<file path="config.mk">
export PLATFORM = asap7
export DESIGN_NAME = hamming_secded_rx
export DESIGN_NICKNAME = d
export VERILOG_FILES = /design/src/rtl/hamming_pkg.sv /design/src/rtl/hamming_sat_counter.sv /design/src/rtl/hamming_secded_rx.sv
export SDC_FILE = /design/constraint.sdc
export NUM_CORES = 1
export LEC_CHECK = 0
export BUFFER_PORTS_ARGS = -buffer_cell BUFx2_ASAP7_75t_R
export CAP_MARGIN = 20
export CORE_MARGIN = 1
export CORE_UTILIZATION = 45
export CORNER = WC
export DETAILED_ROUTE_END_ITERATION = 10
export PLACE_DENSITY = 0.72
export SYNTH_ARGS = -nofsm -noshare
export SYNTH_HDL_FRONTEND = slang
export SYNTH_HIERARCHICAL = 1
export SYNTH_MINIMUM_KEEP_SIZE = 0
export SYNTH_SLANG_ARGS = --single-unit
</file>
<file path="constraint.sdc">
# times in ps, capacitances in fF
create_clock -name clk -period 420 [get_ports clk]
set_input_delay 21 -clock clk [delete_from_list [all_inputs] [get_ports clk]]
set_output_delay 21 -clock clk [all_outputs]
set_load 2 [all_outputs]
</file>
<file path="src/rtl/hamming_pkg.sv">
// rtl/hamming_pkg.sv - shared constants, types and syndrome helper for the (16,11) SECDED receiver
package hamming_pkg;

  localparam int CW_W   = 16;
  localparam int DATA_W = 11;
  localparam int SYN_W  = 4;

  // Code positions that carry payload, listed in payload bit order
  localparam logic [SYN_W-1:0] P [DATA_W] = '{
    4'd3, 4'd5, 4'd6, 4'd7, 4'd9, 4'd10, 4'd11, 4'd12, 4'd13, 4'd14, 4'd15
  };

  typedef enum logic [1:0] {
    ERR_NONE,
    ERR_SED,
    ERR_DED
  } err_kind_e;

  typedef struct packed {
    logic [SYN_W-1:0] syn;
    logic             pe;
  } syn_t;

  // Syndrome is the XOR of the indices of all set bits; pe is overall parity
  function automatic syn_t hamming_syndrome(input logic [CW_W-1:0] cw);
    syn_t r;
    r.syn = '0;
    r.pe  = ^cw;
    for (int i = 1; i < CW_W; i++) begin
      if (cw[i]) r.syn = r.syn ^ SYN_W'(i);
    end
    return r;
  endfunction

endpackage

</file>
<file path="src/rtl/hamming_sat_counter.sv">
// rtl/hamming_sat_counter.sv - saturating event counter with clear
module hamming_sat_counter #(
  parameter int CNT_W = 16
) (
  input  logic             clk,
  input  logic             rst,
  input  logic             clr,
  input  logic             inc,
  output logic [CNT_W-1:0] count
);

  // Clear wins over a same-cycle increment; the count holds at all-ones
  always_ff @(posedge clk) begin
    if (rst) begin
      count <= '0;
    end else if (clr) begin
      count <= '0;
    end else if (inc && (count != '1)) begin
      count <= count + 1'b1;
    end
  end

endmodule

</file>
<file path="src/rtl/hamming_secded_rx.sv">
// rtl/hamming_secded_rx.sv - two-stage (16,11) SECDED receive pipeline; error statistics built only with HAMMING_RX_STATS_EN
module hamming_secded_rx
  import hamming_pkg::*;
#(
  parameter int CNT_W    = 16,
  parameter int DROP_DED = 0
) (
  input  logic              clk,
  input  logic              rst,
  input  logic              in_valid,
  output logic              in_ready,
  input  logic [CW_W-1:0]   in_codeword,
  output logic              out_valid,
  input  logic              out_ready,
  output logic [DATA_W-1:0] out_data,
  output logic              out_sed,
  output logic              out_ded,
  output logic [SYN_W-1:0]  out_syndrome,
  input  logic              cnt_clr,
  output logic [CNT_W-1:0]  sed_cnt,
  output logic [CNT_W-1:0]  ded_cnt,
  input  logic              irq_clr,
  output logic              ded_irq
);

  // S1 keeps only the payload positions; parity positions are consumed by the syndrome
  logic              s1_valid;
  logic [DATA_W-1:0] s1_data;
  logic [SYN_W-1:0]  s1_syn;
  logic              s1_pe;

  syn_t              in_syn;
  logic [DATA_W-1:0] in_data;
  err_kind_e         s1_kind;
  logic [DATA_W-1:0] s1_fixed;
  logic              s2_can_load;
  logic              s2_enter;
  logic              s2_keep;
  logic              sed_inc;
  logic              ded_inc;

  assign s2_can_load = !out_valid || out_ready;
  assign in_ready    = !s1_valid || s2_can_load;
  assign s2_enter    = s1_valid && s2_can_load;
  assign s2_keep     = !((DROP_DED != 0) && (s1_kind == ERR_DED));
  assign sed_inc     = s2_enter && (s1_kind == ERR_SED);
  assign ded_inc     = s2_enter && (s1_kind == ERR_DED);

  // Syndrome, parity and raw payload gather for the incoming codeword
  always_comb begin
    in_syn  = hamming_syndrome(in_codeword);
    in_data = '0;
    for (int k = 0; k < DATA_W; k++) begin
      in_data[k] = in_codeword[P[k]];
    end
  end

  // S1: capture syndrome stage whenever it is empty or draining into S2
  always_ff @(posedge clk) begin
    if (rst) begin
      s1_valid <= 1'b0;
      s1_data  <= '0;
      s1_syn   <= '0;
      s1_pe    <= 1'b0;
    end else if (in_ready) begin
      s1_valid <= in_valid;
      if (in_valid) begin
        s1_data <= in_data;
        s1_syn  <= in_syn.syn;
        s1_pe   <= in_syn.pe;
      end
    end
  end

  // Classify and correct; a syndrome naming a parity position leaves the payload untouched
  always_comb begin
    s1_kind  = ERR_NONE;
    if (s1_pe) begin
      s1_kind = ERR_SED;
    end else if (s1_syn != '0) begin
      s1_kind = ERR_DED;
    end
    s1_fixed = s1_data;
    if (s1_kind == ERR_SED) begin
      for (int k = 0; k < DATA_W; k++) begin
        if (s1_syn == P[k]) s1_fixed[k] = ~s1_data[k];
      end
    end
  end

  // S2: output register; holds everything while the consumer stalls
  always_ff @(posedge clk) begin
    if (rst) begin
      out_valid    <= 1'b0;
      out_data     <= '0;
      out_sed      <= 1'b0;
      out_ded      <= 1'b0;
      out_syndrome <= '0;
    end else if (s2_can_load) begin
      out_valid <= s1_valid && s2_keep;
      if (s1_valid && s2_keep) begin
        out_data     <= s1_fixed;
        out_sed      <= (s1_kind == ERR_SED);
        out_ded      <= (s1_kind == ERR_DED);
        out_syndrome <= s1_syn;
      end
    end
  end

`ifdef HAMMING_RX_STATS_EN
  hamming_sat_counter #(.CNT_W(CNT_W)) u_sed_cnt (
    .clk   (clk),
    .rst   (rst),
    .clr   (cnt_clr),
    .inc   (sed_inc),
    .count (sed_cnt)
  );

  hamming_sat_counter #(.CNT_W(CNT_W)) u_ded_cnt (
    .clk   (clk),
    .rst   (rst),
    .clr   (cnt_clr),
    .inc   (ded_inc),
    .count (ded_cnt)
  );

  // Sticky DED flag; a DED word entering S2 beats a same-cycle clear
  always_ff @(posedge clk) begin
    if (rst) begin
      ded_irq <= 1'b0;
    end else if (ded_inc) begin
      ded_irq <= 1'b1;
    end else if (irq_clr) begin
      ded_irq <= 1'b0;
    end
  end
`else
  logic stats_unused;
  assign stats_unused = ^{cnt_clr, irq_clr, sed_inc, ded_inc};
  assign sed_cnt      = '0;
  assign ded_cnt      = '0;
  assign ded_irq      = 1'b0;
`endif

endmodule

</file>
==> results.py <==
metrics = {
    "clock_tree": {
        "path_clk_slew_ps": 46,
        "clock_latency_ps": 75,
        "cts_sinks": 35,
        "root_buffer": "BUFx2",
        "ctsResizeCount": 0,
        "cts_tree": "done",
        "cts_buffers": 5,
        "htree_levels": 2,
        "cts_max_path_buffers": 2,
    },
    "power_and_ir_drop": {
        "swShare_pct": 28.75,
        "p_per_area_nw_per_um2": 5719,
        "p_clk_share_pct": 22.5,
        "power_frac_seq_pct": 46.4,
        "leakage_nw": 366.5,
        "intPower_uw": 140.7,
        "max-vdd-ir-drop_mv": 1.482,
        "total_power_uw": 197.9,
        "comb_power_share_pct": 31.1,
        "p_sw_uw": 56.92,
    },
    "route": {
        "wl_m2_um": 199,
        "routed-wl-m4_um": 52,
        "routed_via_density": 5.545,
        "drtPass1Iterations": 4,
        "drc": 0,
        "ant_nets": 0,
        "wirelength_um": 497,
        "drt_iter0_markers": 40,
        "post_drt_wl_per_cell_um": 1.441,
        "m3RoutedLength_um": 213,
        "num_vias": 1913,
    },
    "sta": {
        "finalClockSkew_ps": 6.186,
        "fmax_ghz": 2.617,
        "slew_headroom_pct": 47.84,
        "setup_viol": 0,
        "drv_slew": 0,
        "worst_slew_pin_slew_ps": 166.9,
        "setup_tns_ps": 0,
        "period_minus_slack_ps": 382.1,
        "finalCritPeriodShare_pct": 90.99,
        "finalHoldViolations": 0,
        "rsz0062_at_grt": "no",
    },
    "finish": {
        "final_cell_count_no_fill": 345,
        "area_growth_syn_to_layout_pct": 5.184,
        "fillers": 396,
        "final_cell_mix": "60 x BUFx2, 35 x DFFHQNx1, 33 x TIELOx1",
        "layout-drive-gt1-share_pct": 48.06,
        "seqCellArea_um2": 10.21,
        "utilization_pct": 48.78,
        "diodes": 0,
        "fin_nets": 305,
        "final_common_cell": "BUFx2",
        "multiInputGateArea_um2": 15.24,
    },
    "yosys": {
        "yosys.area.top_type_share_pct": 31.01,
        "yosysWarnings": 32,
        "ys_seq_area_share_pct": 31.01,
        "synth_cell_types": 24,
        "synth.area.top_cells": "DFFHQNx1 31%, BUFx2 15%, XNOR2x2 14%",
        "ys.flop_type": "DFFHQNx1",
        "ys_ff_latch": 35,
        "async_reset_ff_share_pct": 0,
        "syn_area_um2": 32.91,
        "yosysTopAreaCell": "DFFHQNx1",
        "synth.avg_cell_area_um2": 0.1242,
        "syn_inst": 265,
    },
    "floorplan": {
        "coreArea_um2": 70.96,
        "dieHeight_um": 10.55,
        "die_area_um2": 111.3,
        "ios": 74,
        "die_w_um": 10.55,
        "num_rows": 31,
        "initial_core_util_pct": 46.37,
    },
    "worst_setup_path": {
        "worst_r2r_endpoint": "s1_syn[1]$_SDFFE_PP0P_",
        "rr_worst_depth": 3,
        "r2r_start": "out_valid$_SDFFE_PP0P_",
        "critPathKind": "flip-flop to flip-flop",
        "path_cells": "OR3x1 > NAND2x2 > OA211x2",
        "startpoint_type": "flip-flop",
        "cpMaxStageDelayCell": "NAND2x2",
        "critPathMaxFanout": 27,
        "critPathMaxStageDelay_ps": 101,
        "endpoint_kind": "flip-flop",
        "worstPathArrival_ps": 436,
        "worstPathRequired_ps": 474,
        "rrSetupSlack_ps": 38,
    },
    "worst_hold_path": {
        "worst_hold_path.endpoint": "out_ded$_SDFFE_PP0P_",
        "hold_start": "rst",
        "min_path_type": "input pin to flip-flop",
        "whs_path_depth": 4,
    },
    "place": {
        "place_congestion": 0.5087,
        "place_inst": 324,
        "place.detailed.hpwl_um": 386.3,
        "port_buffers": 38,
    },
    "grt": {
        "grtUsageTotal_pct": 5.525,
        "grt_max_degree": 28,
        "overflow": 0,
        "grt_pass1_vias": 1891,
        "grt_pass1_wl_um": 805,
    },
    "run": {
        "maxCapViolCount": 0,
    },
    "run_status": {
        "status": "finished clean",
    },
}
==> per-layer routing <==
metal  GRT usage, %  up-vias  part of all wire (%)
M1                -      800                     -
M3            9.924      106                    43
M5            2.622        0                   6.4
M2            11.83      970                    40
M4            2.848       37                    10
M7                0        -                     0
M6                0        0                     0
==> registers in the layout, summed over array words and instances, names as in the netlist <==
register / count
out_ded: 1
s1_data: 11
out_data: 11
s1_pe: 1
s1_syn: 4
out_sed: 1
out_valid: 1
out_syndrome: 4
s1_valid: 1
==> synthesized netlist by cell type (2+ instances only) <==
master    number
BUFx2         69
DFFHQNx1      35
OA211x2       32
XNOR2x2       29
INVx1         26
NAND2x1       24
XOR2x2         8
BUFx6f         6
OR3x1          6
AO21x1         5
OR5x1          5
NOR2x1         4
AND4x1         3
AND5x1         2
OA21x2         2
==> through the flow <==
step	cell area, um^2	hold slack [ps]	setup WS [ps]
floorplan	34.31	12.32	37.68
global placement	32.91	46.26	48.88
detailed placement	32.91	46.26	46.12
CTS	34.61	7.563	41.53
global route	34.61	6.330	26.71
finish	34.61	6.949	37.85
==> worst max path at each step <==
stage | startpoint | end | slack [ps] | cells after the start
2_1_floorplan | s1_valid$_SDFFE_PP0P_ | s1_data[0]$_SDFFE_PP0P_ | 38 | 7
3_3_place_gp | out_valid$_SDFFE_PP0P_ | s1_syn[2]$_SDFFE_PP0P_ | 49 | 3
3_5_place_dp | out_valid$_SDFFE_PP0P_ | s1_syn[1]$_SDFFE_PP0P_ | 46 | 3
4_1_cts | out_valid$_SDFFE_PP0P_ | s1_syn[2]$_SDFFE_PP0P_ | 42 | 3
5_1_grt | out_valid$_SDFFE_PP0P_ | s1_data[9]$_SDFFE_PP0P_ | 27 | 4
6_report | out_valid$_SDFFE_PP0P_ | s1_syn[1]$_SDFFE_PP0P_ | 38 | 3
==> final cells by class <==
type / instances / share of cell area [%]
multi-input combinational: 126 / 44.02
sequential: 35 / 29.49
timing repair buffer: 56 / 11.84
tap: 62 / 5.223
tie: 33 / 4.170
inverter: 26 / 3.286
clock buffer: 7 / 1.980
==> power groups by stage <==
stage	clock network [mW]	logic, mW	registers, mW
6_report	0.0445	0.0615	0.0919
3_5_place_dp	0	0.0598	0.0949
4_1_cts	0.0452	0.0616	0.0918
5_1_grt	0.0475	0.0647	0.0923
3_3_place_gp	0	0.0594	0.0949
2_1_floorplan	0	0.0631	0.0933
==> logic make-up after synthesis <==
family	Yosys count	synth area share [%]
and+or+nand+nor	47	13.56
other	1	0.1329
xor gates and xnor gates	38	18.56
AOI/OAI and AO/OA	41	14.18
buffers and inverters	103	22.55
DFF	35	31.01
==> worst max-delay path, delay by kind of cell (launching register included) <==
family	cells	cell delay, ps
AO/OA/AOI/OAI	1	71
AND/OR/NAND/NOR	2	186
flip-flops	1	98
==> timing repair <==
| action | in CTS | in global routing |
|---|---|---|
| hold buffers | 14 | 0 |
| setup buffers | 0 | 0 |
| hold endpoints to repair | 13 | 0 |
No activity file was read; power rests on OpenSTA's default activity.
